File: config.mk
export PLATFORM = ihp-sg13g2
export DESIGN_NAME = uart_tx_fifo
export DESIGN_NICKNAME = d
export VERILOG_FILES = /design/src/rtl/uart_tx_fifo.sv
export SDC_FILE = /design/constraint.sdc
export NUM_CORES = 1
export LEC_CHECK = 0
export BUFFER_PORTS_ARGS = -buffer_cell sg13g2_buf_2
export CAP_MARGIN = 20
export CORE_UTILIZATION = 55
export CTS_CLUSTER_DIAMETER = 50
export CTS_CLUSTER_SIZE = 6
export DETAILED_ROUTE_END_ITERATION = 6
export PLACE_DENSITY = 0.84
export SLEW_MARGIN = 20
export SYNTH_ARGS = -nofsm -noshare
export SYNTH_HDL_FRONTEND = slang
export SYNTH_SLANG_ARGS = --single-unit
File: constraint.sdc
create_clock -name clk -period 2.9 [get_ports clk]
set_input_delay 0.145 -clock clk [delete_from_list [all_inputs] [get_ports clk]]
set_output_delay 0.145 -clock clk [all_outputs]
set_load 0.005 [all_outputs]
File: src/rtl/uart_tx_fifo.sv
`default_nettype none
// +----------------------------------------------------------------------------+
// | Module      : uart_tx_fifo                                                 |
// | Description : Byte FIFO that feeds a downstream UART transmitter. Bytes    |
// |               are pushed by the host, held in a circular buffer and sent   |
// |               one at a time with a single-cycle transmit pulse, pacing on  |
// |               the UART's is_transmitting busy flag.                        |
// | Parameters  : DEPTH          - FIFO entries (power of two, 2..256)         |
// |               START_TIMEOUT  - cycles to wait for is_transmitting to rise  |
// | Ports       : clk, rst_n (async, active-low)                               |
// |               wr_en, wr_data[7:0]      - push interface                    |
// |               full, empty, level       - occupancy                         |
// |               overflow                 - sticky, push dropped while full   |
// |               transmit, tx_byte[7:0]   - start pulse and byte to the UART  |
// |               is_transmitting          - UART busy flag                    |
// | Option      : define UART_TX_FIFO_CRLF_EN to follow every sent 8'h0A with  |
// |               an inserted 8'h0D.                                           |
// | Revision    : 1.0 - initial release                                        |
// +----------------------------------------------------------------------------+
module uart_tx_fifo #(
  parameter int DEPTH         = 16,
  parameter int START_TIMEOUT = 15
) (
  input  logic                    clk,
  input  logic                    rst_n,
  input  logic                    wr_en,
  input  logic [7:0]              wr_data,
  output logic                    full,
  output logic                    empty,
  output logic [$clog2(DEPTH):0]  level,
  output logic                    overflow,
  output logic                    transmit,
  output logic [7:0]              tx_byte,
  input  logic                    is_transmitting
);

  localparam int AW = $clog2(DEPTH);
  // Timeout counter only needs to reach START_TIMEOUT-1.
  localparam int TW = (START_TIMEOUT > 1) ? $clog2(START_TIMEOUT) : 1;
  localparam logic [AW:0]   LVL_FULL = (AW + 1)'(DEPTH);
  localparam logic [TW-1:0] TMO_LAST = TW'(START_TIMEOUT - 1);

  typedef enum logic [1:0] {
    IDLE       = 2'd0,
    LOAD       = 2'd1,
    WAIT_START = 2'd2,
    WAIT_DONE  = 2'd3
  } state_t;

  state_t        r_state;
  state_t        w_state_nxt;
  logic [7:0]    r_mem [DEPTH];
  logic [AW-1:0] r_wr_ptr;
  logic [AW-1:0] r_rd_ptr;
  logic [AW:0]   r_level;
  logic          r_overflow;
  logic [7:0]    r_tx_byte;
  logic [TW-1:0] r_tmo_cnt;
  logic          w_push;
  logic          w_pop;
  logic          w_load_cr;
  logic          w_crlf_pend;

  assign full     = (r_level == LVL_FULL);
  assign empty    = (r_level == '0);
  assign level    = r_level;
  assign overflow = r_overflow;
  assign transmit = (r_state == LOAD);
  assign tx_byte  = r_tx_byte;

  // A push is judged against the current full flag, so a pop in the same
  // cycle never rescues a push made while full.
  assign w_push = wr_en && !full;

  // Next-state logic. The FIFO head is popped on the IDLE->LOAD edge so
  // tx_byte is already valid during the LOAD cycle that pulses transmit.
  always_comb begin
    w_state_nxt = r_state;
    w_pop       = 1'b0;
    w_load_cr   = 1'b0;
    case (r_state)
      IDLE: begin
        if (!is_transmitting) begin
          if (w_crlf_pend) begin
            w_load_cr   = 1'b1;
            w_state_nxt = LOAD;
          end else if (!empty) begin
            w_pop       = 1'b1;
            w_state_nxt = LOAD;
          end
        end
      end
      LOAD: begin
        w_state_nxt = WAIT_START;
      end
      WAIT_START: begin
        if (is_transmitting) begin
          w_state_nxt = WAIT_DONE;
        end else if (r_tmo_cnt == TMO_LAST) begin
          // UART never acknowledged: give up on this byte.
          w_state_nxt = IDLE;
        end
      end
      WAIT_DONE: begin
        if (!is_transmitting) begin
          w_state_nxt = IDLE;
        end
      end
      default: begin
        w_state_nxt = IDLE;
      end
    endcase
  end

`ifdef UART_TX_FIFO_CRLF_EN
  logic r_crlf_pend;
  logic w_byte_done;

  // A byte is finished either by the UART dropping busy or by the timeout.
  assign w_byte_done = ((r_state == WAIT_START) && !is_transmitting && (r_tmo_cnt == TMO_LAST)) ||
                       ((r_state == WAIT_DONE)  && !is_transmitting);

  // An inserted CR carries 8'h0D, so it can never re-arm the insertion.
  always_ff @(posedge clk or negedge rst_n) begin
    if (!rst_n) begin
      r_crlf_pend <= 1'b0;
    end else if (w_load_cr) begin
      r_crlf_pend <= 1'b0;
    end else if (w_byte_done && (r_tx_byte == 8'h0A)) begin
      r_crlf_pend <= 1'b1;
    end
  end

  assign w_crlf_pend = r_crlf_pend;
`else
  assign w_crlf_pend = 1'b0;
`endif

  // Storage array is not reset; only pointers and level define validity.
  always_ff @(posedge clk) begin
    if (w_push) begin
      r_mem[r_wr_ptr] <= wr_data;
    end
  end

  always_ff @(posedge clk or negedge rst_n) begin
    if (!rst_n) begin
      r_state    <= IDLE;
      r_wr_ptr   <= '0;
      r_rd_ptr   <= '0;
      r_level    <= '0;
      r_overflow <= 1'b0;
      r_tx_byte  <= 8'h00;
      r_tmo_cnt  <= '0;
    end else begin
      r_state <= w_state_nxt;

      if (w_push) begin
        r_wr_ptr <= r_wr_ptr + 1'b1;
      end

      if (w_pop) begin
        r_rd_ptr  <= r_rd_ptr + 1'b1;
        r_tx_byte <= r_mem[r_rd_ptr];
      end else if (w_load_cr) begin
        r_tx_byte <= 8'h0D;
      end

      case ({w_push, w_pop})
        2'b10:   r_level <= r_level + 1'b1;
        2'b01:   r_level <= r_level - 1'b1;
        default: r_level <= r_level;
      endcase

      if (wr_en && full) begin
        r_overflow <= 1'b1;
      end

      if (r_state == LOAD) begin
        r_tmo_cnt <= '0;
      end else if (r_state == WAIT_START) begin
        r_tmo_cnt <= r_tmo_cnt + 1'b1;
      end
    end
  end

endmodule
`default_nettype wire

==> reports/metrics.yaml, run 1 <==
crit_chain: "buf_1 -> or4_1 -> o21ai_1 -> nor4_2 -> mux2_1"
synth.distinct_cells: 35
tap_cells: 0
status: "finished, violations left"
layout.nets: 735
hold_viol: 0
drv_cap: 0
num-fill-cells: 1038
critPathMaxFanout: 8
cp-start-kind: "flop"
total_power_w: 0.00947
multi_input_area_um2: 5250
antenna_found_initial: 0
coreArea_um2: 24300
syn_area_um2: 13600
tightestPinTransition_ns: 0.715
synth_warnings: 1
antennaDiodeCount: 0
fin_crit_ns: 1.84
clk_path_buf_depth: 3
wire_per_inst_um: 30.6
avgSynthCellArea_um2: 26.2
cp.arrival_ns: 2.09
fin_crit_sh_pct: 63.6
placementRows: 41
ys.flop_type: "dfrbpq_1"
critPathSlowestCell: "nor4_2"
portBuffers: 28
slowest_delay_ns: 0.63
grtUsageTotal_pct: 8.44
synth_cells: 518
initialDrtViolationCount: 258
dr.pass1.iters: 4
place.gp.congestion: 0.453
final_max_slew_viol_count: 0
vias: 4480
grt_pass1_wl_um: 35000
register_area_um2: 7640
final.setup.worst_slack_ns: 1.06
powerDensity_nw_per_um2: 587
violations: "max-fanout violations"
tns_ns: 0
cts.sinks: 156
remaining_drc_errors: 0
clock.fmax_mhz: 542
placed_area_um2: 14400
finalInstanceArea_um2: 16100
syn2layout_area_growth_pct: 18.9
grt_max_degree: 17
fp.dieH_um: 192
routed_via_density: 6.18
first_global_vias: 4865
cts-root-buf: "buf_8"
min_path_type: "primary input to flop"
ios: 29
timing.hold.ws_ns: 0.149
cts_max_level: 5
drv_fanout: 1
cts_tree: "built"
start_util_pct: 55.9
setup_viol: 0
postRouteAntennaNets: 0
crit_type: "flop to flop"
hpwl_um: 15300
synth-seq-area-share_pct: 56.3
ys_ff_latch: 156
end_kind: "flop"
postCtsSetupRepairBufs: 0
clk_latency_ns: 0.37
drive_gt1_share_pct: 11.7
grt_overflow: 0
totalWireLength_um: 22200
clk_pin_slew_ns: 0.03
required_ns: 3.14
die_area_um2: 36900
rsz0062_at_grt: "no"
slew-limit-headroom_pct: 71.5
power_leakage_nw: 638
clock_skew_ns: 0.00457
cts_made_buffers: 49
die_w_um: 192
place_ws_ns: 1.09
ir_worst_vdd_mv: 6.03
-- routing by layer --
layer	GRT usage, %	vias up	routed length [um]
Metal1	-	2332	-
Metal2	21.6	2088	12200
Metal3	13.0	56	9710
Metal4	0.0848	4	272
Metal5	0	-	10
-- cells in the final DEF (no fill, tap or decap), types with 9 or more instances in the layout --
master and count:
buf_2 30, inv_1 9, mux2_1 163, dfrbpq_1 156, xnor2_1 10, nand3_1 18, buf_16 16, tiehi 128
o21ai_1 10, mux4_1 31, buf_1 45, buf_8 33, dlygate4sd3_1 9
-- kinds of logic after synthesis --
| logic type | Yosys count | share of synthesized area, % |
|---|---|---|
| mux | 195 | 30.7 |
| flops | 156 | 56.3 |
| xor+xnor | 11 | 1.18 |
| simple gates | 69 | 5.04 |
| compound gates | 24 | 1.85 |
| buf+inv | 62 | 4.88 |
| other cells | 1 | 0.0535 |
-- state kept, by name, indices dropped and copies added, names as in the netlist --
signal / flops
level: 5
overflow: 1
r_mem: 128
r_rd_ptr: 4
r_state: 2
r_tmo_cnt: 4
r_wr_ptr: 4
tx_byte: 8
-- critical path, delay by kind of cell (launching register included) --
kind,cells,cell delay (ns)
DFF,1,0.23
buffers and inverters,1,0.17
and+or+nand+nor,2,0.82
muxes,1,0.29
AOI/OAI and AO/OA,1,0.21
-- report_power, final --
group | switching [W] | internal, W | total (W)
Clock | 0.000727 | 0.00164 | 0.00237
Sequential | 0.000441 | 0.00434 | 0.00478
Combinational | 0.000853 | 0.00147 | 0.00232
Total | 0.00202 | 0.00745 | 0.00947
-- final timing paths --
check                           startpoint           end  slack, ns  cells past startpoint
min in group asynchronous            rst_n  r_tmo_cnt[1]       0.37                      2
worst min register to register    overflow      overflow       0.28                      1
worst min-delay path            wr_data[1]   r_mem[4][1]       0.15                      3
max in group asynchronous            rst_n   r_rd_ptr[1]       1.99                      4
worst max-delay path              level[1]   r_mem[3][7]       1.06                      5
worst max register to register    level[1]   r_mem[3][7]       1.06                      5
-- cell type report --
cell class	count	area share, %
inverter	5	0.169
clock buffer	49	9.33
clock inverter	4	0.135
sequential	156	47.4
tie	128	5.76
multi-input combinational	299	32.6
timing repair buffer	84	4.63
-- cell usage after synthesis (2+ instances only) --
library cell | number | area share, %
a21oi_1 | 6 | 0.40
nor2b_1 | 7 | 0.47
nand4_1 | 5 | 0.40
nor2_1 | 8 | 0.43
nand3_1 | 18 | 1.2
o21ai_1 | 10 | 0.67
and2_1 | 3 | 0.20
nand2_1 | 7 | 0.37
and4_1 | 4 | 0.43
nand2b_1 | 3 | 0.20
a21o_1 | 4 | 0.37
nor4_2 | 2 | 0.32
buf_8 | 2 | 0.35
buf_2 | 34 | 2.3
xnor2_1 | 10 | 1.1
inv_1 | 5 | 0.20
dfrbpq_1 | 156 | 56
mux4_1 | 31 | 8.7
buf_1 | 12 | 0.64
buf_16 | 2 | 0.67
mux2_1 | 163 | 22
nor3_1 | 6 | 0.40
buf_4 | 7 | 0.75
a221oi_1 | 2 | 0.21
-- repair_timing --
| item | in CTS | in global routing |
|---|---|---|
| gates resized for setup | 0 | 0 |
| endpoints found under the hold margin | 16 | 0 |
| hold buffers | 9 | 0 |
-- through the flow --
step | utilization, % | cells
2_1_floorplan | - | 645
3_3_place_gp | 59.6 | 663
3_5_place_dp | 59.6 | 663
4_1_cts | 66.5 | 725
5_1_grt | 66.5 | 725
6_report | 66.5 | 725
Power figures use the tool's default switching activity.
==> run 2: changes to the inputs <==
==> constraint.sdc (replaced) <==
create_clock -name clk -period 1.8 [get_ports clk]
set_input_delay 0.09 -clock clk [delete_from_list [all_inputs] [get_ports clk]]
set_output_delay 0.09 -clock clk [all_outputs]
set_load 0.005 [all_outputs]
==> run 2 against run 1 <==
Compared with the run above: sequential cell count is the same; clock-buffer cell count is the same; the flow still finishes with violations (max-fanout violations); largest cell class unchanged; final area grew 0.83%; non-clock buffer count grew 6; register-to-register slack lost 0.94 ns; setup slack lost 0.94 ns; sequential share of layout area shrank 0.39 points; maximum frequency grew 9.2%; cell count grew 0.83%; wire length grew 5.3%; sequential power grew 63%.
==> reports/metrics.yaml, run 2 (synthesis results as in run 1) <==
clock_skew_ns: 0.0119  # +0.00729 ns
status: "finished, violations left"
cp.arrival_ns: 1.93  # -0.16 ns
setup_viol: 0  # unchanged
ios: 29  # unchanged
ir_worst_vdd_mv: 9.96  # +65%
grt_pass1_wl_um: 36000  # +2.9%
dr_wl_metal3_um: 9970  # +2.6%
totalWireLength_um: 23400  # +5.3%
powerDensity_nw_per_um2: 949  # +62%
place_inst: 667  # +0.60%
drive_gt1_share_pct: 12.3  # +0.59 points
power_leakage_nw: 635  # -0.43%
die_w_um: 192  # unchanged
dr.pass1.iters: 4  # unchanged
hold_viol: 0  # unchanged
fin_crit_ns: 1.69  # -0.155 ns
end_kind: "flop"
hpwl_um: 16200  # +6.0%
antenna_found_initial: 0  # unchanged
drv_fanout: 1  # unchanged
final_cell_mix: "mux2_1, dfrbpq_1, tiehi"
fin_crit_sh_pct: 93.8  # +30 points
antennaDiodeCount: 0  # unchanged
largest_reg_flops: 128  # unchanged
remaining_drc_errors: 0  # unchanged
cts_made_buffers: 49  # unchanged
cts.sinks: 156  # unchanged
required_ns: 2.04  # -1.10 ns
crit_type: "flop to flop"
largest_register: "r_mem"
multi_input_area_um2: 5250  # unchanged
postRouteAntennaNets: 0  # unchanged
register_area_um2: 7640  # unchanged
drv_cap: 0  # unchanged
clk_pin_slew_ns: 0.03  # about the same
cts-root-buf: "buf_8"
tightestPinTransition_ns: 0.728  # +0.0130 ns
min_path_type: "primary input to flop"
slew-limit-headroom_pct: 71.0  # -0.52 points
clk_path_buf_depth: 3  # unchanged
layout.nets: 741  # +0.82%
syn2layout_area_growth_pct: 19.9
place.gp.congestion: 0.456  # +0.66%
critPathMaxFanout: 8  # unchanged
grt_overflow: 0  # unchanged
cts_tree: "built"
cp-start-kind: "flop"
ctsResizeCount: 0  # unchanged
clk_latency_ns: 0.37  # about the same
wl_metal2_um: 12700  # +4.1%
coreArea_um2: 24300  # unchanged
cts_max_level: 5  # unchanged
die_area_um2: 36900  # unchanged
grt_max_degree: 17  # unchanged
start_util_pct: 55.9  # unchanged
routed_via_density: 6.35  # +2.7%
first_global_vias: 4994  # +2.7%
wire_per_inst_um: 32.0  # +4.5%
violations: "max-fanout violations"
clock.fmax_mhz: 592  # +9.2%
placementRows: 41  # unchanged
final_common_cell: "mux2_1"
metal4RoutedLength_um: 712  # +160%
tap_cells: 0  # unchanged
final_max_slew_viol_count: 0  # unchanged
stdcell_count: 731  # +0.83%
num-fill-cells: 1013  # -2.4%
vias: 4641  # +3.6%
post-route-util_pct: 67.0  # +0.55 points
fp.dieH_um: 192  # unchanged
grtUsageTotal_pct: 8.64  # +0.19 points
portBuffers: 28  # unchanged
initialDrtViolationCount: 258  # unchanged
[run 2: changes by cell type in the layout (fill, tap and decap cells not counted)]
cell,delta
dlygate4sd3_1,+1
buf_8,+5
[run 2: power breakdown]
part,switching [W],internal [W]
Sequential,0.000792,0.00699
Clock,0.00116,0.00264
Combinational,0.00140,0.00244
Total,0.00335,0.0121
[run 2: repair_timing]
| action | 4_1_cts | 5_1_grt |
|---|---|---|
| setup buffers | 0 | 1 |
| setup endpoints to repair | 0 | 6 |
| hold endpoints to repair | 26 | 0 |
| hold buffers | 10 | 0 |
[run 2: path summary, 6_finish.rpt]
kind                             from  cells past startpoint  slack [ns]            to
hold reg to reg              overflow                      1        0.28      overflow
min in group asynchronous       rst_n                      2        0.31    r_state[1]
setup reg to reg             level[0]                      5        0.11   r_mem[3][4]
hold / removal             wr_data[4]                      3        0.11  r_mem[13][4]
setup / recovery             level[0]                      5        0.11   r_mem[3][4]
max in group asynchronous       rst_n                      4        0.92    tx_byte[0]
[run 2: cell type report]
cell class,count,area share [%]
tie,128,5.71
inverter,5,0.167
clock inverter,4,0.134
timing repair buffer,90,5.41
sequential,156,47.0
clock buffer,49,9.25
multi-input combinational,299,32.3
[run 2: worst max-delay path, cell delays in order, from the launching register on]
cell      delay (ns)
dfrbpq_1        0.20
buf_1           0.19
or4_1           0.19
o21ai_1         0.13
nor4_2          0.57
mux2_1          0.28
[run 2: per-layer routing]
layer | vias to the layer above | track usage [%] | part of all wire (%)
Metal2 | 2193 | 22.0 | 54
Metal3 | 103 | 13.3 | 43
Metal1 | 2345 | - | -
Metal5 | - | 0 | 0
Metal4 | 0 | 0.206 | 3.0
[run 2: stage by stage]
step | cell area [um^2] | setup slack, ns | hold WS [ns] | power, W | TNS, ns
3_3_place_gp | 14500 | 0.138 | 0.273 | 0.0114 | 0
5_1_grt | 16300 | -0.0180 | 0.103 | 0.0160 | -0.0180
2_1_floorplan | 14500 | 0.564 | 0.187 | 0.0107 | 0
3_5_place_dp | 14500 | 0.0526 | 0.275 | 0.0116 | 0
4_1_cts | 16200 | 0.0389 | 0.0808 | 0.0154 | 0
6_report | 16300 | 0.111 | 0.110 | 0.0154 | 0
==> run 3: changes to the inputs <==
--- a/config.mk
+++ b/config.mk
@@ -12,6 +12,7 @@
 export CTS_CLUSTER_SIZE = 6
 export DETAILED_ROUTE_END_ITERATION = 6
 export PLACE_DENSITY = 0.84
+export RECOVER_POWER = 50
 export SLEW_MARGIN = 20
 export SYNTH_ARGS = -nofsm -noshare
 export SYNTH_HDL_FRONTEND = slang
==> run 3 against run 2 <==
Compared with the run above: the run still ends with max-fanout violations unresolved; clock skew fell by 0.0028 ns; wire length hardly changed; critical path type unchanged; largest power group unchanged; sequential share of layout area rose by 0.16 points; sequential cell count unchanged.
==> reports/metrics.yaml, run 3 (synthesis results as in run 1) <==
crit_type: "flop to flop"
cp.arrival_ns: 1.92  # about the same
setup_viol: 0  # unchanged
tap_cells: 0  # unchanged
drive_gt1_share_pct: 9.58  # -2.7 points
status: "finished, violations left"
largest_reg_flops: 128  # unchanged
start_util_pct: 55.9  # unchanged
powerDensity_nw_per_um2: 950  # +0.16%
ios: 29  # unchanged
final.setup.worst_slack_ns: 0.121  # +0.0100 ns
wire_per_inst_um: 31.9  # about the same
violations: "max-fanout violations"
routed_via_density: 6.34  # -0.22%
total_power_w: 0.0154  # -0.18%
slew-limit-headroom_pct: 71.0  # about the same
hold_viol: 0  # unchanged
ctsResizeCount: 0  # unchanged
grt_max_degree: 17  # unchanged
cts.sinks: 156  # unchanged
initialDrtViolationCount: 275  # +6.6%
required_ns: 2.04  # about the same
p_int_w: 0.0120  # -0.27%
cts_tree: "built"
tightestPinTransition_ns: 0.726  # -0.00122 ns
p_comb_share_pct: 24.8  # about the same
clock_skew_ns: 0.00911  # -0.00275 ns
drv_fanout: 1  # unchanged
largest_register: "r_mem"
fin_crit_ns: 1.68  # -0.0100 ns
drv_cap: 0  # unchanged
place.gp.congestion: 0.456  # unchanged
regToRegStartpoint: "level[0]"
placementRows: 41  # unchanged
crit_path_start: "level[0]"
vias: 4631  # -0.22%
portBuffers: 28  # unchanged
p_sw_share_pct: 21.8  # +0.071 points
worstSetupEndpoint: "r_mem[3][4]"
antenna_found_initial: 0  # unchanged
grt_overflow: 0  # unchanged
placed_area_um2: 14500  # unchanged
final_common_cell: "mux2_1"
critPathMaxFanout: 8  # unchanged
grtUsageTotal_pct: 8.64  # unchanged
cp-start-kind: "flop"
p_clk_share_pct: 24.6  # about the same
cts_max_level: 5  # unchanged
layout.nets: 741  # unchanged
clk_latency_ns: 0.37  # about the same
clock.fmax_mhz: 596  # +0.60%
cts_made_buffers: 49  # unchanged
syn2layout_area_growth_pct: 19.4
fin_crit_sh_pct: 93.3  # -0.56 points
fp.dieH_um: 192  # unchanged
power_leakage_nw: 635  # about the same
hpwl_um: 16200  # unchanged
totalWireLength_um: 23400  # about the same
final_max_slew_viol_count: 0  # unchanged
place_ws_ns: 0.0526  # unchanged
first_global_vias: 4994  # unchanged
clk_path_buf_depth: 3  # unchanged
end_kind: "flop"
coreArea_um2: 24300  # unchanged
p_seq_share_pct: 50.6  # about the same
final_cell_mix: "mux2_1, dfrbpq_1, tiehi"
remaining_drc_errors: 0  # unchanged
post-route-util_pct: 66.8  # -0.23 points
min_path_type: "primary input to flop"
finalInstanceArea_um2: 16200  # -0.35%
ir_worst_vdd_mv: 9.96  # about the same
grt_pass1_wl_um: 36000  # unchanged
power.switching_w: 0.00335  # +0.14%
dr.pass1.iters: 4  # unchanged
postRouteAntennaNets: 0  # unchanged
die_area_um2: 36900  # unchanged
reg2reg_to: "r_mem[3][4]"
cts-root-buf: "buf_8"
ff2ff_setup_slack_ns: 0.12  # about the same
die_w_um: 192  # unchanged
r2r_cells: 5  # unchanged
timing.hold.ws_ns: 0.116  # +0.00572 ns
clk_pin_slew_ns: 0.03  # about the same
antennaDiodeCount: 0  # unchanged
-- run 3: changes by cell type in the layout (fill, tap and decap cells not counted) --
cell    delta
buf_1     +19
nor3_2     -1
nor3_1     +1
buf_8      -1
buf_2     -18
-- run 3: area by class of cell --
class,count,area [um^2]
clock inverters,4,21.8
inverters,5,27.2
repair buffers,90,831
fillers,1027,8050
multi-input cells,299,5250
flip-flops and latches,156,7640
tie cells,128,929
clock buffers,49,1500
-- run 3: worst max-delay path: stages (launching register included) --
cell      delay [ns]
dfrbpq_1        0.20
buf_1           0.18
or4_1           0.18
o21ai_1         0.14
nor4_2          0.56
mux2_1          0.28
-- run 3: power by group through the flow --
stage / Sequential, W / Clock (W) / Combinational, W
6_report: 0.00779 / 0.00379 / 0.00382
5_1_grt: 0.00791 / 0.00397 / 0.00409
4_1_cts: 0.00778 / 0.00382 / 0.00385
3_5_place_dp: 0.00781 / 0 / 0.00377
3_3_place_gp: 0.00771 / 0 / 0.00365
2_1_floorplan: 0.00740 / 0 / 0.00326
-- run 3: worst min path at each step --
stage | startpoint | endpoint | slack (ns) | depth (start not counted)
floorplan | rst_n | level[0] | 0.19 | 0
global placement | overflow | overflow | 0.27 | 1
detailed placement | overflow | overflow | 0.27 | 1
CTS | wr_data[4] | r_mem[9][4] | 0.08 | 3
global route | wr_data[4] | r_mem[13][4] | 0.10 | 3
finish | wr_data[4] | r_mem[13][4] | 0.12 | 3
-- run 3: routing by layer --
metal	track usage, %	routed length [um]
Metal2	22.0	12800
Metal3	13.3	9960
Metal4	0.206	569
Metal5	0	0
-- run 3: through the flow --
step | instances | TNS [ns]
global route | 731 | -0.0178
CTS | 730 | 0
detailed placement | 667 | 0
finish | 731 | 0
global placement | 667 | 0
floorplan | 645 | 0
-- run 3: timing repair --
item	CTS	global route
hold buffers	10	0
setup endpoints to repair	0	6
setup buffers	0	1
endpoints found under the hold margin	26	0
